[src/rtl/recv_stream.sv]
// Multi-word UART receiver: packs FRAMES serial frames into one word and delivers a counted or
// continuous stream of words over valid/ready, with timeout, abort and overflow reporting.

module recv_stream_rx #(
  parameter int CLK_BAUD_RATIO = 25,
  parameter int FRAME_SIZE     = 8
) (
  input  logic                  clk_in,
  input  logic                  rst_n_in,
  input  logic                  rx_in,
  output logic [FRAME_SIZE-1:0] frame_out,
  output logic                  frame_valid_out
);

  localparam int CW = (CLK_BAUD_RATIO > 1) ? $clog2(CLK_BAUD_RATIO) : 1;
  localparam int BW = (FRAME_SIZE > 1) ? $clog2(FRAME_SIZE) : 1;
  localparam logic [CW-1:0] BIT_LAST  = CW'(CLK_BAUD_RATIO - 1);
  localparam logic [CW-1:0] HALF_LAST = CW'((CLK_BAUD_RATIO > 1) ? (CLK_BAUD_RATIO / 2 - 1) : 0);
  localparam logic [BW-1:0] DATA_LAST = BW'(FRAME_SIZE - 1);

  typedef enum logic [1:0] {RX_IDLE, RX_START, RX_DATA, RX_STOP} rx_state_t;

  rx_state_t             rx_state_reg;
  logic                  rx_meta_reg;
  logic                  rx_sync_reg;
  logic [CW-1:0]         baud_cnt_reg;
  logic [BW-1:0]         bit_idx_reg;
  logic [FRAME_SIZE-1:0] shift_reg;

  // Start bit is re-checked half a bit in, after which every sample lands mid-bit; LSB arrives first.
  always_ff @(posedge clk_in) begin
    if (!rst_n_in) begin
      rx_state_reg    <= RX_IDLE;
      rx_meta_reg     <= 1'b1;
      rx_sync_reg     <= 1'b1;
      baud_cnt_reg    <= '0;
      bit_idx_reg     <= '0;
      shift_reg       <= '0;
      frame_out       <= '0;
      frame_valid_out <= 1'b0;
    end else begin
      rx_meta_reg     <= rx_in;
      rx_sync_reg     <= rx_meta_reg;
      frame_valid_out <= 1'b0;
      case (rx_state_reg)
        RX_IDLE: begin
          baud_cnt_reg <= '0;
          if (!rx_sync_reg) rx_state_reg <= RX_START;
        end
        RX_START: begin
          if (baud_cnt_reg == HALF_LAST) begin
            baud_cnt_reg <= '0;
            bit_idx_reg  <= '0;
            rx_state_reg <= rx_sync_reg ? RX_IDLE : RX_DATA;
          end else begin
            baud_cnt_reg <= baud_cnt_reg + CW'(1);
          end
        end
        RX_DATA: begin
          if (baud_cnt_reg == BIT_LAST) begin
            baud_cnt_reg <= '0;
            shift_reg    <= {rx_sync_reg, shift_reg[FRAME_SIZE-1:1]};
            if (bit_idx_reg == DATA_LAST) rx_state_reg <= RX_STOP;
            else bit_idx_reg <= bit_idx_reg + BW'(1);
          end else begin
            baud_cnt_reg <= baud_cnt_reg + CW'(1);
          end
        end
        RX_STOP: begin
          if (baud_cnt_reg == BIT_LAST) begin
            baud_cnt_reg <= '0;
            rx_state_reg <= RX_IDLE;
            // A low stop bit is a framing error: the frame is silently dropped.
            if (rx_sync_reg) begin
              frame_out       <= shift_reg;
              frame_valid_out <= 1'b1;
            end
          end else begin
            baud_cnt_reg <= baud_cnt_reg + CW'(1);
          end
        end
        default: rx_state_reg <= RX_IDLE;
      endcase
    end
  end

endmodule

module recv_stream #(
  parameter int CLK_BAUD_RATIO = 25,
  parameter int FRAME_SIZE     = 8,
  parameter int FRAMES         = 2,
  parameter bit MSB_FIRST      = 1'b0,
  parameter int TIMEOUT_BAUDS  = 32,
  parameter int MAX_WORDS      = 256,
  localparam int DATA_SIZE     = FRAME_SIZE * FRAMES,
  localparam int WCW           = $clog2(MAX_WORDS + 1)
) (
  input  logic                 clk_in,
  input  logic                 rst_n_in,
  input  logic                 rx_in,
  input  logic                 start_in,
  input  logic [WCW-1:0]       words_in,
  input  logic                 abort_in,
  output logic [DATA_SIZE-1:0] data_out,
  output logic                 valid_out,
  input  logic                 ready_in,
  output logic                 busy_out,
  output logic                 done_out,
  output logic                 timeout_out,
  output logic                 overflow_out
);

  localparam int FIW       = (FRAMES > 1) ? $clog2(FRAMES) : 1;
  localparam int TO_CYCLES = TIMEOUT_BAUDS * CLK_BAUD_RATIO;
  localparam int GW        = (TO_CYCLES > 1) ? $clog2(TO_CYCLES) : 1;
  localparam logic [FIW-1:0] LAST_IDX = FIW'(FRAMES - 1);
  localparam logic [GW-1:0]  GAP_LAST = GW'((TO_CYCLES > 0) ? (TO_CYCLES - 1) : 0);

  typedef enum logic {ST_IDLE, ST_COLLECT} state_t;

  state_t                state_reg;
  logic [FIW-1:0]        frame_idx_reg;
  logic [WCW-1:0]        words_target_reg;
  logic [WCW-1:0]        words_done_reg;
  logic [GW-1:0]         gap_cnt_reg;
  logic [DATA_SIZE-1:0]  word_buf_reg;
  logic [DATA_SIZE-1:0]  word_next;
  logic [DATA_SIZE-1:0]  data_reg;
  logic                  valid_reg;
  logic                  busy_reg;
  logic                  done_reg;
  logic                  timeout_reg;
  logic                  overflow_reg;
  logic [FRAME_SIZE-1:0] rx_frame;
  logic                  rx_frame_valid;

  recv_stream_rx #(
    .CLK_BAUD_RATIO(CLK_BAUD_RATIO),
    .FRAME_SIZE    (FRAME_SIZE)
  ) u_rx (
    .clk_in         (clk_in),
    .rst_n_in       (rst_n_in),
    .rx_in          (rx_in),
    .frame_out      (rx_frame),
    .frame_valid_out(rx_frame_valid)
  );

  // word_next is the buffer with the arriving frame dropped into the slot owned by the current index.
  generate
    for (genvar gi = 0; gi < FRAMES; gi++) begin : g_slot
      localparam int SLOT = MSB_FIRST ? (FRAMES - 1 - gi) : gi;
      assign word_next[SLOT*FRAME_SIZE +: FRAME_SIZE] =
        (rx_frame_valid && frame_idx_reg == FIW'(gi)) ? rx_frame
                                                       : word_buf_reg[SLOT*FRAME_SIZE +: FRAME_SIZE];
    end
  endgenerate

  always_ff @(posedge clk_in) begin
    if (!rst_n_in) begin
      state_reg        <= ST_IDLE;
      frame_idx_reg    <= '0;
      words_target_reg <= '0;
      words_done_reg   <= '0;
      gap_cnt_reg      <= '0;
      word_buf_reg     <= '0;
      data_reg         <= '0;
      valid_reg        <= 1'b0;
      busy_reg         <= 1'b0;
      done_reg         <= 1'b0;
      timeout_reg      <= 1'b0;
      overflow_reg     <= 1'b0;
    end else begin
      done_reg    <= 1'b0;
      timeout_reg <= 1'b0;
      if (valid_reg && ready_in) valid_reg <= 1'b0;

      case (state_reg)
        ST_IDLE: begin
          if (start_in && !abort_in) begin
            state_reg        <= ST_COLLECT;
            busy_reg         <= 1'b1;
            words_target_reg <= words_in;
            words_done_reg   <= '0;
            overflow_reg     <= 1'b0;
            frame_idx_reg    <= '0;
            gap_cnt_reg      <= '0;
            word_buf_reg     <= '0;
          end
        end
        ST_COLLECT: begin
          if (abort_in) begin
            state_reg     <= ST_IDLE;
            busy_reg      <= 1'b0;
            frame_idx_reg <= '0;
            gap_cnt_reg   <= '0;
            word_buf_reg  <= '0;
          end else if (rx_frame_valid) begin
            gap_cnt_reg <= '0;
            if (frame_idx_reg == LAST_IDX) begin
              frame_idx_reg <= '0;
              word_buf_reg  <= '0;
              // Loading is allowed when the slot is empty or is being drained this very cycle.
              if (valid_reg && !ready_in) begin
                overflow_reg <= 1'b1;
              end else begin
                data_reg  <= word_next;
                valid_reg <= 1'b1;
              end
              if (words_done_reg != '1) words_done_reg <= words_done_reg + WCW'(1);
              if (words_target_reg != '0 && words_done_reg == words_target_reg - WCW'(1)) begin
                done_reg  <= 1'b1;
                busy_reg  <= 1'b0;
                state_reg <= ST_IDLE;
              end
            end else begin
              frame_idx_reg <= frame_idx_reg + FIW'(1);
              word_buf_reg  <= word_next;
            end
          end else if (frame_idx_reg != '0 && TO_CYCLES > 0) begin
            if (gap_cnt_reg == GAP_LAST) begin
              frame_idx_reg <= '0;
              word_buf_reg  <= '0;
              gap_cnt_reg   <= '0;
              timeout_reg   <= 1'b1;
            end else begin
              gap_cnt_reg <= gap_cnt_reg + GW'(1);
            end
          end else begin
            gap_cnt_reg <= '0;
          end
        end
        default: state_reg <= ST_IDLE;
      endcase
    end
  end

  assign data_out     = data_reg;
  assign valid_out    = valid_reg;
  assign busy_out     = busy_reg;
  assign done_out     = done_reg;
  assign timeout_out  = timeout_reg;
  assign overflow_out = overflow_reg;

endmodule

[config.mk]
export PLATFORM = ihp-sg13g2
export DESIGN_NAME = recv_stream
export DESIGN_NICKNAME = d
export VERILOG_FILES = /design/src/rtl/recv_stream.sv
export SDC_FILE = /design/constraint.sdc
export NUM_CORES = 1
export LEC_CHECK = 0
export ABC_AREA = 1
export BUFFER_PORTS_ARGS = -buffer_cell sg13g2_buf_2
export CORE_MARGIN = 17
export CORE_UTILIZATION = 40
export CTS_CLUSTER_DIAMETER = 60
export DETAILED_ROUTE_END_ITERATION = 7
export PLACE_DENSITY = 0.55
export SYNTH_ARGS = -nofsm -noshare
export SYNTH_HDL_FRONTEND = slang
export SYNTH_SLANG_ARGS = --single-unit
export TNS_END_PERCENT = 1
[constraint.sdc]
create_clock -name clk_in -period 2.4 [get_ports clk_in]
set_input_delay 0.48 -clock clk_in [delete_from_list [all_inputs] [get_ports clk_in]]
set_output_delay 0.48 -clock clk_in [all_outputs]
set_load 0.05 [all_outputs]
Yosys cells after proc, flatten, opt, wreduce, memory -nomap -nowiden
Index checks and enable logic that the tools add are counted.
{ "op_classes": {"bitwise_logic": 6, "eq_ne": 26, "n_addsub": 6, "n_mux": 68, "reduce_logical": 25} }
{ "ops": {"columns": ["op", "n"], "rows": [
  ["16-bit 2-to-1 mux", 6],
  ["10-bit 2-to-1 mux", 5],
  ["9-bit 2-to-1 mux", 5],
  ["16-bit case mux with 2 select lines", 1],
  ["1-bit 2-to-1 mux", 29],
  ["10-bit case mux with 2 select lines", 1],
  ["5-bit AND reduction", 4],
  ["9-bit case mux with 2 select lines", 1],
  ["8-bit 2-to-1 mux", 2],
  ["2-bit by 1-bit != test with 1-bit output, second input constant", 8],
  ["5-bit case mux with 3 select lines", 1],
  ["2-bit 2-to-1 mux", 6],
  ["10-bit by 1-bit adder with 10-bit output, second input constant", 1],
  ["10-bit == test, second input constant", 1],
  ["5-bit 2-to-1 mux", 2],
  ["5-bit OR reduction", 2],
  ["9-bit by 1-bit adder with 9-bit output, second input constant", 1],
  ["9-bit == test", 1],
  ["3-bit 2-to-1 mux", 3],
  ["3-bit by 2-bit != test with 1-bit output, second input constant", 3],
  ["9-bit != test, second input constant", 1],
  ["3-bit AND reduction", 3],
  ["9-bit nonzero test", 1],
  ["9-bit by 1-bit subtractor with 9-bit output, second input constant", 1],
  ["other kinds (21)", 42]
]} }
{ "word_totals": {"inputBits": 15, "register_bits": 96, "wordCells": 151, "output_inout_bits": 21} }

Logic depth before layout (Yosys ltp)
Gate-level depths: netlist of run 1.
{ "logic_depth": {"depth_word": 8, "mapped_depth": 13, "depth_no_buf": 13} }

Hierarchy
Synthesis of run 1 repeated with hierarchy kept, for this count alone.
{ "hier_totals": {"hier_cells": 547, "area_unflattened_um2": 8483.8} }
{ "modules_own_cells": {"columns": ["module", "cells_per_inst", "instances", "area_per_inst_um2", "seq_area_each_um2"], "rows": [
  ["recv_stream", 392, 1, 5989.0, 3282.2],
  ["recv_stream_rx", 155, 1, 2494.8, 1420.7]
]} }

Worst setup path after synthesis of run 1
No wires, ideal clock.
{ "synth_path": {"path_type": "input -> register", "from": "in abort_in", "to": "reg data_reg[13] (netlist: data_out[13])", "path_slack_ns": 1.104, "required_ns": 2.276, "setup_time_ns": 0.124, "arrival_time_ns": 1.172, "path_buffers": 2, "stages": 9, "cell_sequence": "nor2_1 > inv_1 > nor2_1 > nand2_1 > buf_2 > inv_2 > buf_2 > o21ai_1 > a21oi_1"} }
{ "synth_via": {"elab_chain_len": 2} }
{ "synth_lines": {"columns": ["item", "line", "rtl"], "rows": [
  ["start, declared", "104", "input logic abort_in,"],
  ["1-bit NOT (no line)", null, null],
  ["5-bit AND reduction (no line)", null, null],
  ["end signal, assigned", "207", "data_reg <= word_next;"],
  ["end, declared", "129", "logic [DATA_SIZE-1:0] data_reg;"]
]} }
No other way between the ends.
A chain may end at the register's enable or synchronous reset.

Final worst setup path of run 1
{ "layout_path": {"from": "reg u_rx.baud_cnt_reg[3]", "to": "reg u_rx.frame_out[3]"} }
{ "layout_via": {"elab_chain_len": 2} }
{ "layout_lines": {"columns": ["item", "line", "rtl"], "rows": [
  ["start, declared", "26", "logic [CW-1:0] baud_cnt_reg;"],
  ["start signal, assigned", "56", "baud_cnt_reg <= baud_cnt_reg + CW'(1);"],
  ["start signal, assigned", "66", "baud_cnt_reg <= baud_cnt_reg + CW'(1);"],
  ["start signal, assigned", "79", "baud_cnt_reg <= baud_cnt_reg + CW'(1);"],
  ["5-bit == test", "70", "if (baud_cnt_reg == BIT_LAST) begin"],
  ["3-bit AND reduction (no line)", null, null],
  ["end signal, assigned", "75", "frame_out <= shift_reg;"],
  ["end, declared", "11", "output logic [FRAME_SIZE-1:0] frame_out,"]
]} }
No other way between the ends.

==> results.sh, run 1 <==
export IMPL_status="finished, violations left"
export IMPL_violations="fanout limit"
export IMPL_grt_first_pass_wirelength_um=22000
export IMPL_ys_seq_elements=96
export IMPL_num_tap_cells=0
export IMPL_first_pass_iters=4
export IMPL_crit_path_end_kind="register"
export IMPL_drive_above_1_share=0.0951
export IMPL_max_cap_violations=0
export IMPL_arrival_ps=1630
export IMPL_synth_most_common_cell="dfrbpq_1"
export IMPL_dieArea_mm2=0.0320
export IMPL_drv_fanout=1
export IMPL_wl_per_cell_um=18.7
export IMPL_drc=0
export IMPL_netlist_instances=545
export IMPL_drtIter0Drc=136
export IMPL_core_mm2=0.0202
export IMPL_clk_pin_slew_worst_paths_ps=30
export IMPL_first_global_vias=3768
export IMPL_portBuffers=35
export IMPL_dominantRegCellSynth="dfrbpq_1"
export IMPL_worstPathRequired_ps=2570
export IMPL_rows=37
export IMPL_powerDensity_mw_per_mm2=377
export IMPL_area_delta_synth_final_pct=20.5
export IMPL_ir_drop_v=0.00672
export IMPL_fin_nets=711
export IMPL_leakagePower_nw=674
export IMPL_place_inst=677
export IMPL_syn_area_mm2=0.00840
export IMPL_gr_usage_all_layers=0.0596
export IMPL_diodes=0
export IMPL_hold_class="reg2reg"
export IMPL_ant_nets=0
export IMPL_cts_tree="done"
export IMPL_antenna_found_initial=0
export IMPL_gr_total_overflow=0
export IMPL_min_from="u_rx.rx_meta_reg"
export IMPL_slew_headroom=0.833
export IMPL_synth_area_per_cell_um2=15.4
export IMPL_synth_common_cells="dfrbpq_1 (96), a21oi_1 (78), inv_1 (74), o21ai_1 (61), nor2_1 (59)"
export IMPL_drv_slew=0
export IMPL_pin_count=36
export IMPL_cts_buffers=17
export IMPL_period_minus_slack_ps=1460
export IMPL_cp_max_fo=7
export IMPL_start_util=0.416
export IMPL_clk_path_buf_depth=2
export IMPL_crit_type="reg2reg"
export IMPL_vias=3618
export IMPL_yosysSeqAreaShare=0.560
export IMPL_hold_violations=0
export IMPL_postCtsSetupBuffers=0
export IMPL_finalSetupViolations=0
export IMPL_rsz0062_at_grt="no"
export IMPL_cts_resized=0
export IMPL_fin_skew_ps=4.78
export IMPL_synth_top_area_frac=0.560
export IMPL_synth_cell_types=28
export IMPL_die_y_um=179
export IMPL_synth_area_leaders="dfrbpq_1 (56%), a21oi_1 (8.4%), o21ai_1 (6.6%)"
export IMPL_synth_warnings=1
export IMPL_min_period_over_period=0.607
export IMPL_cts_root_buf="buf_8"
export IMPL_viasPerCell=5.21
export IMPL_die_w_um=179
export IMPL_critPathLaunchType="register"
export IMPL_cp_startpoint="u_rx.baud_cnt_reg[3]"
export IMPL_fin_cells=694
export IMPL_hpwl_um=10200
export IMPL_final_util=0.501
export IMPL_clkLatencyLatePin_ps=290
export IMPL_ctsHoldBuffers=0
export IMPL_yosysTopAreaCell="dfrbpq_1"
export IMPL_finalWirelength_um=13000
export IMPL_grt_max_degree=17
export IMPL_tightest_slew_ps=418
export IMPL_fmax_ghz=0.687
export IMPL_fin_tns_setup_ps=0
export IMPL_htreeDepth=4
export IMPL_cts_sinks=96
export IMPL_worst_hold_slack_ps=263
export IMPL_routabilityCongestion=0.437
export IMPL_r2r_start="u_rx.baud_cnt_reg[3]"
[cells by family after synthesis]
logic type / Yosys count / synth area share
AND/OR/NAND/NOR: 186 / 0.181
XOR/XNOR: 7 / 0.0121
other: 1 / 0.000864
buffers and inverters: 104 / 0.0799
flip-flops: 96 / 0.560
AO/OA/AOI/OAI: 151 / 0.166
[through the flow]
| stage | cell area, um^2 | total power, mW | setup WS (ps) |
|---|---|---|---|
| after global placement | 9370 | 2.37 | 740 |
| final | 10100 | 3.81 | 944 |
| after global routing | 10100 | 3.93 | 749 |
| after detailed placement | 9370 | 2.37 | 723 |
| after CTS | 10100 | 3.85 | 933 |
| after floorplan | 9090 | 2.33 | 1100 |
[cell usage in the layout (no fill, tap or decap), types with 2 or more instances in the layout]
cell,netlist,routed
dfrbpq_1,96,96
tiehi,1,96
a21oi_1,78,78
inv_1,74,74
o21ai_1,61,61
nor2_1,59,59
nand2_1,54,54
buf_2,4,35
buf_1,19,28
nor3_1,18,18
buf_16,0,16
nand3_1,15,15
nor2b_1,12,12
a22oi_1,11,11
nand2b_1,8,8
xnor2_1,6,6
nor2_2,4,4
nand2_2,4,4
nor4_1,4,4
inv_2,3,3
nand4_1,3,3
nor2b_2,2,2
and2_1,2,2
[where the power goes]
group | internal [mW] | switching (mW)
logic | 0.0455 | 0.105
registers | 2.19 | 0.0116
clock network | 0.996 | 0.464
total | 3.23 | 0.581
[worst paths after layout]
check                           end  slack (ps)  cells past startpoint
setup / recovery  u_rx.frame_out[3]         940                      9
hold / removal     u_rx.rx_sync_reg         260                      1
setup reg to reg  u_rx.frame_out[3]         940                      9
hold reg to reg    u_rx.rx_sync_reg         260                      1
[worst max-delay path: stages (launching register included)]
cell	delay, ps
dfrbpq_1	190
inv_1	40
nor2_1	80
nand3_1	250
nor2_1	100
nand3_1	230
buf_1	170
buf_1	140
o21ai_1	100
a21oi_1	50
[routing by layer]
layer   GRT usage  up-vias  routed length [um]
Metal1          -     2065                   -
Metal2      0.146     1536                7010
Metal3     0.0975       17                5940
Metal5          0        -                   0
Metal4          0        0                  55
[layout make-up]
| type | count | area [um^2] |
|---|---|---|
| tie | 96 | 697 |
| sequential | 96 | 4700 |
| timing repair buffer | 63 | 521 |
| fill | 1184 | 10100 |
| inverter | 78 | 435 |
| multi-input combinational | 344 | 3020 |
| clock buffer | 17 | 749 |
No activity file was read; power rests on OpenSTA's default activity.
==> run 2: changes to the inputs <==
--- a/config.mk
+++ b/config.mk
@@ -5,13 +5,13 @@
 export SDC_FILE = /design/constraint.sdc
 export NUM_CORES = 1
 export LEC_CHECK = 0
-export ABC_AREA = 1
+export ABC_AREA = 0
 export BUFFER_PORTS_ARGS = -buffer_cell sg13g2_buf_2
 export CORE_MARGIN = 17
 export CORE_UTILIZATION = 40
 export CTS_CLUSTER_DIAMETER = 60
 export DETAILED_ROUTE_END_ITERATION = 7
-export PLACE_DENSITY = 0.55
+export PLACE_DENSITY = 0.58
 export SYNTH_ARGS = -nofsm -noshare
 export SYNTH_HDL_FRONTEND = slang
 export SYNTH_SLANG_ARGS = --single-unit
==> constraint.sdc (replaced) <==
create_clock -name clk_in -period 1.25 [get_ports clk_in]
set_input_delay 0.25 -clock clk_in [delete_from_list [all_inputs] [get_ports clk_in]]
set_output_delay 0.25 -clock clk_in [all_outputs]
set_load 0.05 [all_outputs]
==> results.sh, run 2 <==
export IMPL_regArea_mm2=0.00431
export IMPL_ctsHoldBuffers=0
export IMPL_synth_compound_area_frac=0.152
export IMPL_ys_seq_elements=88
export IMPL_yosysTopAreaCell="dfrbpq_1"
export IMPL_gr_total_overflow=0
export IMPL_dominantRegCellSynth="dfrbpq_1"
export IMPL_max_cap_violations=0
export IMPL_total_power_mw=6.94
export IMPL_swShare=0.155
export IMPL_cts_root_buf="buf_8"
export IMPL_crit_path_end_kind="register"
export IMPL_area_delta_synth_final_pct=22.2
export IMPL_status="finished, violations left"
export IMPL_wl_metal4_um=142
export IMPL_violations="fanout limit"
export IMPL_ir_drop_v=0.00773
export IMPL_rsz0062_at_grt="yes"
export IMPL_cp_max_fo=4
export IMPL_worst_hold_slack_ps=114
export IMPL_leakagePower_nw=663
export IMPL_start_util=0.411
export IMPL_synth_common_cells="dfrbpq_1 (88), nand2_1 (57), o21ai_1 (57), a21oi_1 (54), nor2_1 (47)"
export IMPL_pwr_share_clk=0.409
export IMPL_cts_sinks=88
export IMPL_htreeDepth=4
export IMPL_crit_path_max_incr_delay_ps=240
export IMPL_synth_cell_types=38
export IMPL_period_minus_slack_ps=1210
export IMPL_fmax_ghz=0.829
export IMPL_cts_tree="done"
export IMPL_crit_chain="nor4_2 -> and2_2 -> xnor2_1 -> nand3_1 -> nor4_2 -> o21ai_1"
export IMPL_wl_metal3_um=5980
export IMPL_multi_input_area_mm2=0.00345
export IMPL_synth_comb_area_leader="simple AND/OR/NAND/NOR gates"
export IMPL_dieArea_mm2=0.0315
export IMPL_antenna_found_initial=0
export IMPL_largest_reg_flops=16
export IMPL_tightest_slew_ps=346
export IMPL_fin_nets=674
export IMPL_finalSetupViolations=0
export IMPL_synth_area_per_cell_um2=16.4
export IMPL_slowest_stage="nor4_2"
export IMPL_die_w_um=177
export IMPL_routabilityCongestion=0.461
export IMPL_synth_most_common_cell="dfrbpq_1"
export IMPL_seqPwrFrac=0.556
export IMPL_hold_class="in2reg"
export IMPL_p_sw_mw=1.08
export IMPL_grt_first_pass_wirelength_um=22300
export IMPL_grt_util_metal3=0.0977
export IMPL_syn_area_mm2=0.00822
export IMPL_grt_max_degree=17
export IMPL_arrival_ps=1380
export IMPL_powerDensity_mw_per_mm2=691
export IMPL_critPathLaunchType="register"
export IMPL_cp_common_cell="nor4_2"
export IMPL_cts_buffers=17
export IMPL_clk_pin_slew_worst_paths_ps=30
export IMPL_drv_slew=0
export IMPL_worstPathRequired_ps=1420
export IMPL_vias=3619
export IMPL_first_pass_iters=4
export IMPL_synth_warnings=1
export IMPL_wl_metal2_um=7350
export IMPL_yosysSeqAreaShare=0.524
export IMPL_fin_skew_ps=6.70
export IMPL_drv_fanout=1
export IMPL_netlist_instances=502
export IMPL_fill_cells=1193
export IMPL_p_int_mw=5.87
export IMPL_pin_count=36
export IMPL_cp_num_buf_inv=0
export IMPL_ant_nets=0
export IMPL_layout_common_cells="dfrbpq_1 (88), tiehi (88), o21ai_1 (57), nand2_1 (57), a21oi_1 (54)"
export IMPL_min_period_over_period=0.965
export IMPL_grt_util_metal4=0
export IMPL_hold_depth=2
export IMPL_cp_startpoint="words_target_reg[0]"
export IMPL_num_tap_cells=0
export IMPL_drc=0
export IMPL_diodes=0
export IMPL_clkLatencyLatePin_ps=300
export IMPL_core_mm2=0.0200
export IMPL_worst_r2r_path_depth=6
export IMPL_min_from="rx_in"
export IMPL_cp_top_family="simple AND/OR/NAND/NOR gates"
export IMPL_rows=37
export IMPL_portBuffers=35
export IMPL_finalWirelength_um=13500
export IMPL_synth_area_leaders="dfrbpq_1 (52%), o21ai_1 (6.3%), a21oi_1 (6.0%)"
export IMPL_first_global_vias=3803
export IMPL_clk_path_buf_depth=2
export IMPL_yosys_area_share_simple=0.207
export IMPL_wl_per_cell_um=20.3
export IMPL_synth_top_area_frac=0.524
export IMPL_hold_violations=0
export IMPL_synthMuxAreaShare=0.0333
export IMPL_cp_depth=6
export IMPL_r2r_start="words_target_reg[0]"
export IMPL_crit_type="reg2reg"
export IMPL_die_y_um=177
export IMPL_slew_headroom=0.862
export IMPL_grt_busiest_layer="Metal2"
export IMPL_drive_above_1_share=0.119
export IMPL_hpwl_um=10300
export IMPL_use_metal2=0.150
export IMPL_drtIter0Drc=166
export IMPL_synth_xor_area_frac=0.0247
export IMPL_gr_usage_all_layers=0.0605
export IMPL_combPwrFrac=0.036
export IMPL_viasPerCell=5.44
[run 2: final timing paths]
path / end / slack (ps)
worst max-delay path: state_reg / 40
worst min-delay path: u_rx.rx_meta_reg / 110
worst max register to register: state_reg / 40
worst min register to register: u_rx.rx_sync_reg / 270
[run 2: cells by family after synthesis]
family	Yosys count
flops	88
xor+xnor	14
simple gates	197
buf+inv	55
compound gates	132
mux	15
other cells	1
[run 2: cell type report]
class	instances	area share
repair buffers	91	0.0769
clock inverters	8	0.00433
tie cells	88	0.0636
clock buffers	17	0.0746
multi-input cells	358	0.343
flip-flops and latches	88	0.429
inverters	15	0.00831
[run 2: power by group through the flow]
stage	registers (mW)	clock network (mW)	logic, mW
finish	3.86	2.84	0.248
global route	3.86	3.00	0.281
CTS	3.86	2.89	0.246
detailed placement	3.89	0	0.244
global placement	3.89	0	0.242
floorplan	3.89	0	0.195
[run 2: per-layer routing]
metal   vias to the layer above  share of wire
Metal1                     2010              -
Metal2                     1567           0.54
Metal3                       40           0.44
Metal4                        2          0.011
Metal5                        -        0.00082
[run 2: what timing repair did]
| action | in CTS | in global routing |
|---|---|---|
| endpoints found under the setup margin | 0 | 22 |
| gates resized for setup | 0 | 5 |
| setup buffers | 0 | 4 |
[run 2: per-stage QoR]
| step | setup TNS, ps | util | instance area (um^2) | std cells | setup slack (ps) |
|---|---|---|---|---|---|
| after CTS | 0 | 0.500 | 10000 | 661 | 29.7 |
| after floorplan | 0 | - | 8850 | 589 | 43.2 |
| final | 0 | 0.502 | 10000 | 665 | 44.3 |
| after global routing | -43.4 | 0.502 | 10000 | 665 | -24.3 |
| after global placement | 0 | 0.460 | 9210 | 636 | 39.1 |
| after detailed placement | 0 | 0.460 | 9210 | 636 | 1.71 |
==> run 3: changes to the inputs <==
--- a/config.mk
+++ b/config.mk
@@ -5,12 +5,14 @@
 export SDC_FILE = /design/constraint.sdc
 export NUM_CORES = 1
 export LEC_CHECK = 0
-export ABC_AREA = 0
+export ABC_AREA = 1
 export BUFFER_PORTS_ARGS = -buffer_cell sg13g2_buf_2
 export CORE_MARGIN = 17
 export CORE_UTILIZATION = 40
+export CTS_BUF_LIST = sg13g2_buf_16
 export CTS_CLUSTER_DIAMETER = 60
 export DETAILED_ROUTE_END_ITERATION = 7
+export GPL_TIMING_DRIVEN = 0
 export PLACE_DENSITY = 0.58
 export SYNTH_ARGS = -nofsm -noshare
 export SYNTH_HDL_FRONTEND = slang
==> results.sh, run 3 (same netlist as run 1, synthesis figures left out) <==
export IMPL_cp_top_family="simple AND/OR/NAND/NOR gates"
export IMPL_portBuffers=34
export IMPL_hold_depth=2
export IMPL_clkLatencyLatePin_ps=210
export IMPL_area_delta_synth_final_pct=27.2
export IMPL_fin_tns_setup_ps=-386
export IMPL_p_int_mw=6.29
export IMPL_cp_depth=13
export IMPL_cts_sinks=96
export IMPL_cp_max_fo=6
export IMPL_period_minus_slack_ps=1300
export IMPL_min_period_over_period=1.04
export IMPL_num_tap_cells=0
export IMPL_viasPerCell=5.27
export IMPL_rows=37
export IMPL_place_inst=693
export IMPL_drive_above_1_share=0.176
export IMPL_start_util=0.416
export IMPL_slew_headroom=0.896
export IMPL_rsz0062_at_grt="yes"
export IMPL_hpwl_um=11500
export IMPL_fin_cells=728
export IMPL_status="finished, violations left"
export IMPL_ctsHoldBuffers=0
export IMPL_p_sw_mw=1.17
export IMPL_dieArea_mm2=0.0320
export IMPL_drc=0
export IMPL_fmax_ghz=0.768
export IMPL_drtIter0Drc=169
export IMPL_crit_chain="buf_8 -> nand3_1 -> nor2_2 -> nand2_2 -> nor2b_2 -> nand2_2 -> nor2_2 -> nand3_1 -> nand2_2 -> buf_1 -> o21ai_1 -> nand3_1 -> inv_1"
export IMPL_clk_pin_slew_worst_paths_ps=30
export IMPL_final_common_cell="tiehi"
export IMPL_wl_per_cell_um=20.5
export IMPL_worstPathRequired_ps=1350
export IMPL_routabilityCongestion=0.437
export IMPL_pin_count=36
export IMPL_drv_fanout=1
export IMPL_leakagePower_nw=645
export IMPL_diodes=0
export IMPL_grt_max_degree=17
export IMPL_gr_usage_all_layers=0.0654
export IMPL_crit_path_max_incr_delay_ps=180
export IMPL_hold_class="in2reg"
export IMPL_clk_path_buf_depth=2
export IMPL_ant_nets=0
export IMPL_pre_cts_slack_ps=-276
export IMPL_seqPwrFrac=0.567
export IMPL_worst_r2r_path_depth=13
export IMPL_gr_total_overflow=0
export IMPL_tightest_slew_ps=261
export IMPL_cts_root_buf="buf_16"
export IMPL_worst_slack_ps=-52.5
export IMPL_first_global_vias=3962
export IMPL_drv_slew=0
export IMPL_htreeDepth=4
export IMPL_crit_path_end_kind="register"
export IMPL_critPathLaunchType="register"
export IMPL_combPwrFrac=0.047
export IMPL_hold_violations=0
export IMPL_first_pass_iters=4
export IMPL_crit_type="reg2reg"
export IMPL_swShare=0.157
export IMPL_arrival_ps=1400
export IMPL_pwr_share_clk=0.385
export IMPL_grt_first_pass_wirelength_um=23900
export IMPL_dpl_cell_area_mm2=0.00953
export IMPL_core_mm2=0.0202
export IMPL_antenna_found_initial=0
export IMPL_multi_input_area_mm2=0.00313
export IMPL_violations="fanout limit, setup timing"
export IMPL_cp_num_buf_inv=3
export IMPL_stdcell_area_mm2=0.0107
export IMPL_finalWirelength_um=14900
export IMPL_die_w_um=179
export IMPL_powerDensity_mw_per_mm2=698
export IMPL_cts_tree="done"
export IMPL_cts_buffers=17
export IMPL_die_y_um=179
export IMPL_fin_nets=745
export IMPL_vias=3836
export IMPL_slowest_stage="dfrbpq_2"
export IMPL_max_cap_violations=0
export IMPL_final_util=0.529
export IMPL_finalSetupViolations=16
export IMPL_fin_skew_ps=4.94
export IMPL_ir_drop_v=0.0150
export IMPL_fill_cells=1188
export IMPL_layout_common_cells="tiehi (96), dfrbpq_1 (90), a21oi_1 (76), inv_1 (68), o21ai_1 (61)"
export IMPL_regArea_mm2=0.00471
==> run 3: stage by stage <==
stage / total power [mW] / hold WS [ps]
after global routing: 7.66 / 180
final: 7.46 / 197
after global placement: 4.55 / 259
after detailed placement: 4.57 / 258
after floorplan: 4.48 / 251
after CTS: 7.49 / 181
==> run 3: path summary, 6_finish.rpt <==
check / to / slack (ps) / from
hold / removal: u_rx.rx_meta_reg / 200 / rx_in
hold reg to reg: u_rx.rx_sync_reg / 260 / u_rx.rx_meta_reg
setup reg to reg: words_done_reg[4] / -50 / words_done_reg[1]
setup / recovery: words_done_reg[4] / -50 / words_done_reg[1]
==> run 3: power groups by stage <==
stage | Clock, mW | Combinational [mW] | Sequential (mW)
2_1_floorplan | 0 | 0.222 | 4.26
3_3_place_gp | 0 | 0.293 | 4.26
3_5_place_dp | 0 | 0.310 | 4.26
4_1_cts | 2.93 | 0.324 | 4.23
5_1_grt | 3.03 | 0.402 | 4.23
6_report | 2.88 | 0.354 | 4.23
==> run 3: timing repair <==
item / in CTS / in global routing
gates resized for setup: 23 / 45
cloned: 0 / 0
setup buffers: 9 / 9
pin swaps: 10 / 22
setup endpoints to repair: 53 / 57
==> run 3: final cells by class <==
class                      instances  share of cell area
multi-input combinational        344               0.293
timing repair buffer              71              0.0613
sequential                        96               0.441
tie                               96              0.0652
inverter                          78              0.0421
buffer                            26              0.0253
clock buffer                      17              0.0722
==> run 3: worst reg2reg max path: cells and delay by family, from the launching register on <==
family,cells,stage delay (ps)
flops,1,180
buf+inv,3,200
compound gates,1,70
simple gates,9,740
==> run 3: routing by layer <==
layer   vias up  track usage  wire length (um)
Metal2     1654        0.166              8100
Metal1     2131            -                 -
Metal4        0            0               330
Metal5        -            0                 0
Metal3       51        0.102              6500
